==> config.mk <==
export PLATFORM = asap7
export DESIGN_NAME = uart_tx_framer
export DESIGN_NICKNAME = d
export VERILOG_FILES = /design/src/rtl/uart_tx_pkg.sv /design/src/rtl/uart_tx_fifo.sv /design/src/rtl/uart_tx_framer.sv
export SDC_FILE = /design/constraint.sdc
export NUM_CORES = 1
export LEC_CHECK = 0
export BUFFER_PORTS_ARGS = -buffer_cell BUFx2_ASAP7_75t_R
export CAP_MARGIN = 40
export CORE_ASPECT_RATIO = 1.75
export CORE_UTILIZATION = 65
export CORNER = BC
export CTS_BUF_LIST = BUFx2_ASAP7_75t_R
export CTS_CLUSTER_SIZE = 16
export DETAILED_ROUTE_END_ITERATION = 12
export HOLD_SLACK_MARGIN = 12.0
export PLACE_DENSITY = 0.91
export SLEW_MARGIN = 15
export SYNTH_ARGS = -nofsm -noshare
export SYNTH_HDL_FRONTEND = slang
export SYNTH_SLANG_ARGS = --single-unit
==> constraint.sdc <==
# times in ps, capacitances in fF
create_clock -name clk_i -period 770 [get_ports clk_i]
set_input_delay 115.5 -clock clk_i [delete_from_list [all_inputs] [get_ports clk_i]]
set_output_delay 115.5 -clock clk_i [all_outputs]
set_load 1 [all_outputs]
==> src/rtl/uart_tx_pkg.sv <==
// uart_tx_pkg: shared types and helpers for the UART transmit framer.
//   parity_mode_t : encoding of the parity_mode_i control (11 also means none)
//   tx_state_t    : framer FSM states; BREAK exists only when
//                   UART_TX_FRAMER_BREAK_EN is defined
//   bit_time()    : effective clocks per bit for a raw divider value
package uart_tx_pkg;

    typedef enum logic [1:0] {
        PAR_NONE = 2'b00,
        PAR_EVEN = 2'b01,
        PAR_ODD  = 2'b10
    } parity_mode_t;

`ifdef UART_TX_FRAMER_BREAK_EN
    typedef enum logic [2:0] {IDLE, START, DATA, PARITY, STOP, BREAK} tx_state_t;
`else
    typedef enum logic [2:0] {IDLE, START, DATA, PARITY, STOP} tx_state_t;
`endif

    // A divider of zero would stall the bit timer, so it is promoted to one.
    function automatic int unsigned bit_time(input int unsigned div);
        return (div == 0) ? 1 : div;
    endfunction

endpackage

==> src/rtl/uart_tx_fifo.sv <==
// uart_tx_fifo: synchronous FIFO buffering words ahead of the serialiser.
// Ports:
//   clk, srst      : clock, synchronous active-high reset (pointers only)
//   push, wdata    : write request and data (ignored when full unless popping)
//   pop, rdata     : read request; rdata shows the head entry
//   full, empty    : occupancy flags derived from the pointer registers
module uart_tx_fifo #(
    parameter int DATA_W = 8,
    parameter int DEPTH  = 4
) (
    input  logic              clk,
    input  logic              srst,
    input  logic              push,
    input  logic [DATA_W-1:0] wdata,
    input  logic              pop,
    output logic [DATA_W-1:0] rdata,
    output logic              full,
    output logic              empty
);
    localparam int AW = $clog2(DEPTH);

    // Pointers carry one extra MSB so full and empty are distinguishable.
    logic [AW:0]       wr_ptr;
    logic [AW:0]       rd_ptr;
    logic [DATA_W-1:0] mem [DEPTH];
    logic              do_push;
    logic              do_pop;

    assign empty   = (wr_ptr == rd_ptr);
    assign full    = (wr_ptr[AW] != rd_ptr[AW]) && (wr_ptr[AW-1:0] == rd_ptr[AW-1:0]);
    assign do_pop  = pop && !empty;
    // A simultaneous pop frees a slot, so a push on a full FIFO is still safe.
    assign do_push = push && (!full || do_pop);
    assign rdata   = mem[rd_ptr[AW-1:0]];

    always_ff @(posedge clk) begin
        if (srst) begin
            wr_ptr <= '0;
            rd_ptr <= '0;
        end else begin
            if (do_push) wr_ptr <= wr_ptr + 1'b1;
            if (do_pop)  rd_ptr <= rd_ptr + 1'b1;
        end
    end

    always_ff @(posedge clk) begin
        if (do_push) mem[wr_ptr[AW-1:0]] <= wdata;
    end

endmodule

==> src/rtl/uart_tx_framer.sv <==
// uart_tx_framer: buffered, run-time configurable UART transmitter.
// Optional feature macro: UART_TX_FRAMER_BREAK_EN (adds break_i line-break control).
// Ports:
//   clk_i, srst_i   : clock, synchronous active-high reset
//   div_i           : clocks per bit (0 behaves as 1), latched at frame start
//   parity_mode_i   : 00 none, 01 even, 10 odd, 11 none; latched at frame start
//   stop2_i         : two stop bits when set; latched at frame start
//   data_i, valid_i : word and its valid; accepted when ready_o is high
//   break_i         : (macro only) hold the line low between frames
//   ready_o         : FIFO has space
//   tx_o            : serial output, idle high, LSB first
//   busy_o          : frame in progress or words queued
//   frame_done_o    : one-cycle pulse after the last stop bit
module uart_tx_framer
    import uart_tx_pkg::*;
#(
    parameter int DATA_W     = 8,
    parameter int FIFO_DEPTH = 4,
    parameter int DIV_W      = 16
) (
    input  logic              clk_i,
    input  logic              srst_i,
    input  logic [DIV_W-1:0]  div_i,
    input  logic [1:0]        parity_mode_i,
    input  logic              stop2_i,
    input  logic [DATA_W-1:0] data_i,
    input  logic              valid_i,
`ifdef UART_TX_FRAMER_BREAK_EN
    input  logic              break_i,
`endif
    output logic              ready_o,
    output logic              tx_o,
    output logic              busy_o,
    output logic              frame_done_o
);
    localparam int BW = $clog2(DATA_W);

    tx_state_t         state;
    logic [DIV_W-1:0]  cnt;
    logic [DIV_W-1:0]  div_q;
    logic [DIV_W-1:0]  div_eff;
    logic [BW-1:0]     bit_idx;
    logic [DATA_W-1:0] shreg;
    logic [DATA_W-1:0] fifo_rdata;
    logic              par_bit;
    logic              par_en;
    logic              stop2_q;
    logic              stop_left;
    logic              tx_q;
    logic              done_q;
    logic              fifo_full;
    logic              fifo_empty;
    logic              push;
    logic              pop;
    logic              bit_end;
`ifdef UART_TX_FRAMER_BREAK_EN
    logic              brk_mark;
`endif

    uart_tx_fifo #(
        .DATA_W (DATA_W),
        .DEPTH  (FIFO_DEPTH)
    ) u_fifo (
        .clk   (clk_i),
        .srst  (srst_i),
        .push  (push),
        .wdata (data_i),
        .pop   (pop),
        .rdata (fifo_rdata),
        .full  (fifo_full),
        .empty (fifo_empty)
    );

    assign push         = valid_i && !fifo_full;
    assign ready_o      = !fifo_full;
    assign busy_o       = (state != IDLE) || !fifo_empty;
    assign tx_o         = tx_q;
    assign frame_done_o = done_q;
    assign bit_end      = (cnt == '0);
    assign div_eff      = DIV_W'(bit_time(32'(div_i)));

    // Pop from IDLE, or directly at the end of the last stop bit so that
    // back-to-back frames have no idle gap between them.
    always_comb begin
        pop = !fifo_empty &&
              ((state == IDLE) || ((state == STOP) && bit_end && !stop_left));
`ifdef UART_TX_FRAMER_BREAK_EN
        if (break_i) pop = 1'b0;
`endif
    end

    always_ff @(posedge clk_i) begin
        if (srst_i) begin
            state     <= IDLE;
            tx_q      <= 1'b1;
            done_q    <= 1'b0;
            cnt       <= '0;
            bit_idx   <= '0;
            stop_left <= 1'b0;
`ifdef UART_TX_FRAMER_BREAK_EN
            brk_mark  <= 1'b0;
`endif
        end else begin
            done_q <= 1'b0;
            case (state)
                IDLE: begin
                    tx_q <= 1'b1;
`ifdef UART_TX_FRAMER_BREAK_EN
                    if (break_i) begin
                        state    <= BREAK;
                        tx_q     <= 1'b0;
                        brk_mark <= 1'b0;
                    end
`endif
                end
                START: begin
                    if (bit_end) begin
                        state   <= DATA;
                        tx_q    <= shreg[0];
                        shreg   <= shreg >> 1;
                        bit_idx <= '0;
                        cnt     <= div_q - 1'b1;
                    end else begin
                        cnt <= cnt - 1'b1;
                    end
                end
                DATA: begin
                    if (bit_end) begin
                        cnt <= div_q - 1'b1;
                        if (bit_idx == BW'(DATA_W - 1)) begin
                            if (par_en) begin
                                state <= PARITY;
                                tx_q  <= par_bit;
                            end else begin
                                state     <= STOP;
                                tx_q      <= 1'b1;
                                stop_left <= stop2_q;
                            end
                        end else begin
                            tx_q    <= shreg[0];
                            shreg   <= shreg >> 1;
                            bit_idx <= bit_idx + 1'b1;
                        end
                    end else begin
                        cnt <= cnt - 1'b1;
                    end
                end
                PARITY: begin
                    if (bit_end) begin
                        state     <= STOP;
                        tx_q      <= 1'b1;
                        stop_left <= stop2_q;
                        cnt       <= div_q - 1'b1;
                    end else begin
                        cnt <= cnt - 1'b1;
                    end
                end
                STOP: begin
                    if (bit_end) begin
                        if (stop_left) begin
                            stop_left <= 1'b0;
                            cnt       <= div_q - 1'b1;
                        end else begin
                            done_q <= 1'b1;
                            state  <= IDLE;
                            tx_q   <= 1'b1;
`ifdef UART_TX_FRAMER_BREAK_EN
                            if (break_i) begin
                                state    <= BREAK;
                                tx_q     <= 1'b0;
                                brk_mark <= 1'b0;
                            end
`endif
                        end
                    end else begin
                        cnt <= cnt - 1'b1;
                    end
                end
`ifdef UART_TX_FRAMER_BREAK_EN
                // Line held low while break_i is high; on release, one full
                // bit time of mark is sent before IDLE may start a new frame.
                BREAK: begin
                    if (!brk_mark) begin
                        tx_q <= 1'b0;
                        if (!break_i) begin
                            brk_mark <= 1'b1;
                            tx_q     <= 1'b1;
                            cnt      <= div_eff - 1'b1;
                        end
                    end else if (bit_end) begin
                        state <= IDLE;
                    end else begin
                        cnt <= cnt - 1'b1;
                    end
                end
`endif
                default: state <= IDLE;
            endcase

            // Frame start overrides the per-state updates above.
            if (pop) begin
                state   <= START;
                tx_q    <= 1'b0;
                div_q   <= div_eff;
                cnt     <= div_eff - 1'b1;
                shreg   <= fifo_rdata;
                par_en  <= (parity_mode_i == PAR_EVEN) || (parity_mode_i == PAR_ODD);
                par_bit <= (parity_mode_i == PAR_ODD) ? ~^fifo_rdata : ^fifo_rdata;
                stop2_q <= stop2_i;
            end
        end
    end

endmodule

==> results.md, run 1 <==
- Number of rows in the core area: 52
- Pins over their slew limit: 0
- Signed area change from the synthesized netlist to the final layout: 5.790%
- Starting density of the core: 0.6576
- CTS Hold Buffers Added: 0
- Post-route minimum period: 393.8 ps
- Unique cell type count in the Yosys netlist: 37
- Aggregate global routing overflow: 0
- Height of the die: 16.14 um
- Count of cells resized by post-cts repair: 0
- Global-route track usage on M2: 0.1912
- Most used cell, CP: NAND2x1_ASAP7_75t_R
- Half-perimeter wire length after placement: 1094 um
- Routed length per placed instance: 2.078 um
- M3 track demand over resource in global routing: 0.2614
- Antenna Nets Post-Route: 0
- Die width: 10.08 um
- Cell area after synthesis: 74.29 sq um
- Category of the worst setup path capture point: flip-flop
- Largest net degree at the start of global routing: 28
- Worst Setup Path Type: reg -> reg
- Via count of the first global-routing pass: 4995
- Insertion delay to the later sink of the worst-skew pair: 50 ps
- Critical Path AT: 433 ps
- Iteration-0 DRC count of the detailed router: 107
- Share of the synthesized area in the top cell type: 0.3611
- Leakage: 45.55 nW
- Number of maximum-capacitance violations: 0
- Fraction of the yosys area taken by sequential cells: 0.3611
- Slew at the pin with the worst max-slew slack: 164.5 ps
- Number of ports placed on the die boundary: 34
- Largest incremental delay on the critical path: 97 ps
- Clock tree from TritonCTS: built
- Nets: 614
- Via/cell ratio: 7.395
- Library cell with the largest summed area after synthesis: DFFHQNx1_ASAP7_75t_R
- Power density over the cells: 14530 nW/um^2
- Most frequent cell after synthesis: DFFHQNx1_ASAP7_75t_R
- Req. time, crit path: 809 ps
- Syn Area/Cell: 0.1301 sq um
- Number of sinks on the clock net: 92
- Final setup slack of the worst path: 376.2 ps
- Total routing resource utilization after global routing: 0.1096
- Synthesized flop and latch total: 92
- Ys async rst share: 0
- Number of diodes added for antenna fixing: 0
- Fraction of layout instances using a drive strength above 1: 0.2767
- Result of the run: finished clean
- Maximum clock frequency: 2.539 GHz
- Final worst path period share: 0.5115
- Overall die area: 162.7 sq um
- Unrepaired setup endpoints after global routing: false
- Overall power after layout: 1.142 mW
- DRC errors left: 0
- M4 Use GR: 0.02186
- Sum of negative setup slack: 0 ps
- Top fanout value on the critical path: 18
- Wire length of the first global-routing pass: 2280 um
- Leading cell types by total area after synthesis: DFFHQNx1_ASAP7_75t_R 36%, AO21x1_ASAP7_75t_R 7.2%, NOR2x1_ASAP7_75t_R 6.2%
- Crit-path cells: NAND2x1, NOR3x1, NAND2x1, AOI221x1, NOR2x1, AO21x1
- Main flop type after synthesis: DFFHQNx1_ASAP7_75t_R
- Final wirelength: 1440 um
- Total core area: 113.0 sq um
- Num CTS Buffers: 9
- RePlAce Congestion: 0.6268
- Type of the most critical hold path: reg -> reg
- Max rail drop VDD: 3420 uV
- Gr busiest metal: M3
- Maximum level of the CTS H-tree: 3
- Buffers from clock root to sink, at most: 2
- Setup fix buffers added after clock tree synthesis: 0
- Clock transition at the registers of the reported paths: 33 ps
- Final count of negative-setup-slack endpoints: 0
- Yosys warning total: 1
- Post-Place Setup Slack: 387.5 ps
- Net Count, Synth: 601
- Final Hold Fails: 0
- Number of detailed-routing iterations run before antenna repair: 4
- Setup clock skew after layout: 5.823 ps
- Crit path max-delay cell type: AOI221x1_ASAP7_75t_R
- Most numerous cell types in the synthesized netlist: 92 x DFFHQNx1_ASAP7_75t_R, 61 x AO21x1_ASAP7_75t_R, 53 x NOR2x1_ASAP7_75t_R, 48 x INVx1_ASAP7_75t_R
- Worst slew margin relative to its limit: 0.4860
- Syn Inst Count: 571
- Type of element launching the critical path: flip-flop
- Total number of vias: 5125
- PortBufs: 33
- Clock Tree Root: BUFx2_ASAP7_75t_R
[cells by family after synthesis]
| group | Yosys count | synth area share |
|---|---|---|
| and+or+nand+nor | 205 | 0.2595 |
| DFF | 92 | 0.3611 |
| AOI/OAI and AO/OA | 172 | 0.2685 |
| xor gates and xnor gates | 21 | 0.04573 |
| buffers and inverters | 81 | 0.06516 |
[final timing paths]
path	startpoint	endpoint	slack, ps	cells past startpoint
worst min register to register	div_q[1]	div_q[1]	39	1
worst min-delay path	div_q[1]	div_q[1]	39	1
worst max-delay path	state[0]	shreg[0]	376	6
worst max register to register	state[0]	shreg[0]	376	6
[layer usage]
metal	wire [um]	share of wire
M7	0	0
M6	0	0
M5	74	0.051
M4	109	0.076
M3	828	0.58
M2	427	0.30
[final cells by class]
cell class,instances,area (sq um)
multi-input cells,398,42.62
fillers,568,34.38
flip-flops and latches,92,26.83
well taps,104,3.033
repair buffers,35,2.814
inverters,48,2.100
clock buffers,12,0.8748
clock inverters,4,0.3208
[critical path, delay by kind of cell, from the launching register on]
kind               cells  cell delay (ps)
AOI/OAI and AO/OA      2              112
and+or+nand+nor        4              199
DFF                    1               65
[power breakdown]
group	internal (mW)	leakage (nW)	switching [mW]
sequential	0.310	14.3	0.0654
clock	0.0240	0.750	0.0623
combinational	0.337	30.5	0.343
[cell usage in the layout (no fill, tap or decap), types with 11 or more instances in the layout]
cell and count:
AND3x1_ASAP7_75t_R 39, OR3x1_ASAP7_75t_R 13, OR2x2_ASAP7_75t_R 11, AND2x2_ASAP7_75t_R 22
NAND2x1_ASAP7_75t_R 39, BUFx2_ASAP7_75t_R 45, INVx1_ASAP7_75t_R 48, OAI21x1_ASAP7_75t_R 13
XNOR2x2_ASAP7_75t_R 13, OA211x2_ASAP7_75t_R 17, OA21x2_ASAP7_75t_R 26, DFFHQNx1_ASAP7_75t_R 92
AOI21x1_ASAP7_75t_R 24, AO21x1_ASAP7_75t_R 61, NOR2x1_ASAP7_75t_R 53
[registers in the layout (all words and copies together), names as in the netlist, named ones only]
| register | count |
|---|---|
| u_fifo.mem | 32 |
| cnt | 16 |
| div_q | 16 |
| shreg | 8 |
| bit_idx | 3 |
| state | 3 |
| u_fifo.rd_ptr | 3 |
| u_fifo.wr_ptr | 3 |
| frame_done_o | 1 |
| par_bit | 1 |
| par_en | 1 |
| stop2_q | 1 |
| stop_left | 1 |
| tx_o | 1 |
[through the flow]
step	hold slack (ps)	instance area (sq um)	utilization	instances
after floorplan	36.31	74.29	-	571
after global placement	36.99	76.98	0.6815	675
after detailed placement	38.02	77.39	0.6851	677
after CTS	39.11	78.59	0.6957	693
after global routing	41.33	78.59	0.6957	693
final	39.33	78.59	0.6957	693
(Power assumes the default switching activity.)
==> run 2: changes to the inputs <==
CORE_UTILIZATION = 57   (was 65)
PLACE_DENSITY = 0.85   (was 0.91)
clock period = 315 ps   (was 770 ps; I/O delays follow)
==> results.md, run 2 (synthesis gave the netlist of run 1 again) <==
- Result of the run: finished clean
- Worst Hold Margin: 16.49 ps (-22.84 ps)
- Number of flip-flops in the largest register: 32 (unchanged)
- Maximum clock frequency: 3.254 GHz (+28%)
- Unrepaired setup endpoints after global routing: false
- Fill cell total of the finished layout: 673 (+18%)
- Number of sinks on the clock net: 92 (unchanged)
- Leakage: 48.61 nW (+6.7%)
- Number of diodes added for antenna fixing: 0 (unchanged)
- Half-perimeter wire length after placement: 1123 um (+2.6%)
- Critical path capture point: cnt[12]
- Overall power after layout: 2.856 mW (+150%)
- Critical Path AT: 351 ps (-82 ps)
- Pins over their slew limit: 0 (unchanged)
- Number of maximum-capacitance violations: 0 (unchanged)
- Maximum level of the CTS H-tree: 3 (unchanged)
- Worst Setup Path Type: reg -> reg
- RR Startpoint: cnt[15]
- Final Hold Fails: 0 (unchanged)
- Setup clock skew after layout: 7.515 ps (+1.692 ps)
- Nets: 658 (+7.2%)
- FF-to-FF setup slack: 8 ps (-368 ps)
- Num CTS Buffers: 9 (unchanged)
- PortBufs: 33 (unchanged)
- Final worst path period share: 0.9755 (+0.4640)
- RePlAce Congestion: 0.6303 (+0.56%)
- Fraction of layout instances using a drive strength above 1: 0.3270 (+0.05027)
- Req. time, crit path: 358 ps (-451 ps)
- Final setup slack of the worst path: 7.713 ps (-368.4 ps)
- Routed length per placed instance: 1.970 um (-5.2%)
- Clock tree from TritonCTS: built
- Total number of vias: 5225 (+2.0%)
- Type of the most critical hold path: in -> reg
- Clock transition at the registers of the reported paths: 39 ps (+6 ps)
- Die width: 10.63 um (+5.4%)
- M4 wirelength from detailed routing: 116 um (+6.4%)
- Largest net degree at the start of global routing: 27 (-3.6%)
- Buffers from clock root to sink, at most: 2 (unchanged)
- Worst Setup SP: cnt[15]
- Max rail drop VDD: 9366 uV (+170%)
- Path depth of the worst reg2reg path: 8 (+2)
- Most common library cell in the layout ignoring fill and taps: DFFHQNx1_ASAP7_75t_R
- Wire length of the first global-routing pass: 2342 um (+2.7%)
- Aggregate global routing overflow: 0 (unchanged)
- M2 layer wirelength in the final routing: 444 um (+4.0%)
- Via/cell ratio: 7.032 (-4.9%)
- Antenna Nets Post-Route: 0 (unchanged)
- Commonest non-fill, non-tap cells in the layout: 92 x DFFHQNx1_ASAP7_75t_R, 62 x BUFx2_ASAP7_75t_R, 61 x AO21x1_ASAP7_75t_R
- Number of ports placed on the die boundary: 34 (unchanged)
- Category of the worst setup path capture point: flip-flop
- Sum of negative setup slack: 0 ps (unchanged)
- Via count of the first global-routing pass: 5174 (+3.6%)
- Slew at the pin with the worst max-slew slack: 114.2 ps (-50.29 ps)
- Terminus of the critical flop-to-flop path: cnt[12]
- Total routing resource utilization after global routing: 0.09940 (-0.01023)
- Total core area: 127.5 sq um (+13%)
- Post-Route Utilization: 0.6481 (-0.04752)
- Height of the die: 17.10 um (+5.9%)
- Starting density of the core: 0.5826 (-0.07497)
- Number of detailed-routing iterations run before antenna repair: 4 (unchanged)
- Clock Tree Root: BUFx2_ASAP7_75t_R
- Insertion delay to the later sink of the worst-skew pair: 53 ps (+3 ps)
- Final count of negative-setup-slack endpoints: 0 (unchanged)
- Iteration-0 DRC count of the detailed router: 121 (+13%)
- Post-Place Setup Slack: 15.07 ps (-372.4 ps)
- Type of element launching the critical path: flip-flop
- DRC errors left: 0 (unchanged)
- Top fanout value on the critical path: 9 (-9)
- Post-route minimum period: 307.3 ps (-86.56 ps)
- Worst slew margin relative to its limit: 0.6432 (+0.1572)
- Final wirelength: 1464 um (+1.7%)
- Number of rows in the core area: 55 (+5.8%)
- Signed area change from the synthesized netlist to the final layout: 11.25%
- M3 Wirelength: 849 um (+2.5%)
- Power density over the cells: 34560 nW/um^2 (+140%)
- Overall die area: 181.8 sq um (+12%)
[run 2: worst min path at each step]
stage          startpoint         to  slack (ps)  cells after the start
6_report        div_i[12]  div_q[12]          16                      3
5_1_grt         div_i[12]  div_q[12]          13                      3
4_1_cts           stop2_i    stop2_q          14                      3
3_5_place_dp     shreg[7]   shreg[7]          39                      1
3_3_place_gp     shreg[7]   shreg[7]          37                      1
2_1_floorplan    shreg[7]   shreg[7]          36                      1
[run 2: worst max-delay path, stage by stage (launching register included)]
cell                  delay, ps
DFFHQNx1_ASAP7_75t_R         49
AND4x1_ASAP7_75t_R           26
AND5x2_ASAP7_75t_R           35
AO21x1_ASAP7_75t_R           37
AND3x1_ASAP7_75t_R           26
OA222x2_ASAP7_75t_R          30
AND4x1_ASAP7_75t_R           43
AND3x1_ASAP7_75t_R           28
OA31x2_ASAP7_75t_R           21
[run 2: final cells by class]
cell class | instances | area [sq um] | share of cell area
Tap cell | 110 | 3.208 | 0.03881
Inverter | 48 | 2.100 | 0.02541
Sequential cell | 92 | 26.83 | 0.3246
Clock buffer | 10 | 0.7290 | 0.008821
Multi-Input combinational cell | 398 | 42.62 | 0.5157
Clock inverter | 6 | 1.006 | 0.01217
Timing Repair Buffer | 79 | 6.153 | 0.07445
[run 2: per-stage QoR]
stage               cell area (sq um)  cells
detailed placement              79.52    708
floorplan                       74.29    571
finish                          82.64    743
global placement                79.52    708
CTS                             82.57    742
global route                    82.64    743
[run 2: routing by layer]
metal  global-route usage  part of all wire  vias to the layer above
M7                      0                 0                        -
M6                      0                 0                        0
M5                0.03275             0.036                        0
M4                0.02299             0.079                       45
M3                 0.2386              0.58                      280
M2                 0.1798              0.30                     2807
M1                      -                 -                     2093
[run 2: timing repair]
item,in CTS,in global routing
setup buffers,0,0
hold buffers,18,1
setup endpoints to repair,0,0
hold endpoints to repair,42,1
gates resized for setup,0,0
[run 2: power by group]
group          internal [mW]  switching (mW)
combinational          0.866           0.870
clock                 0.0594           0.168
sequential             0.758           0.135
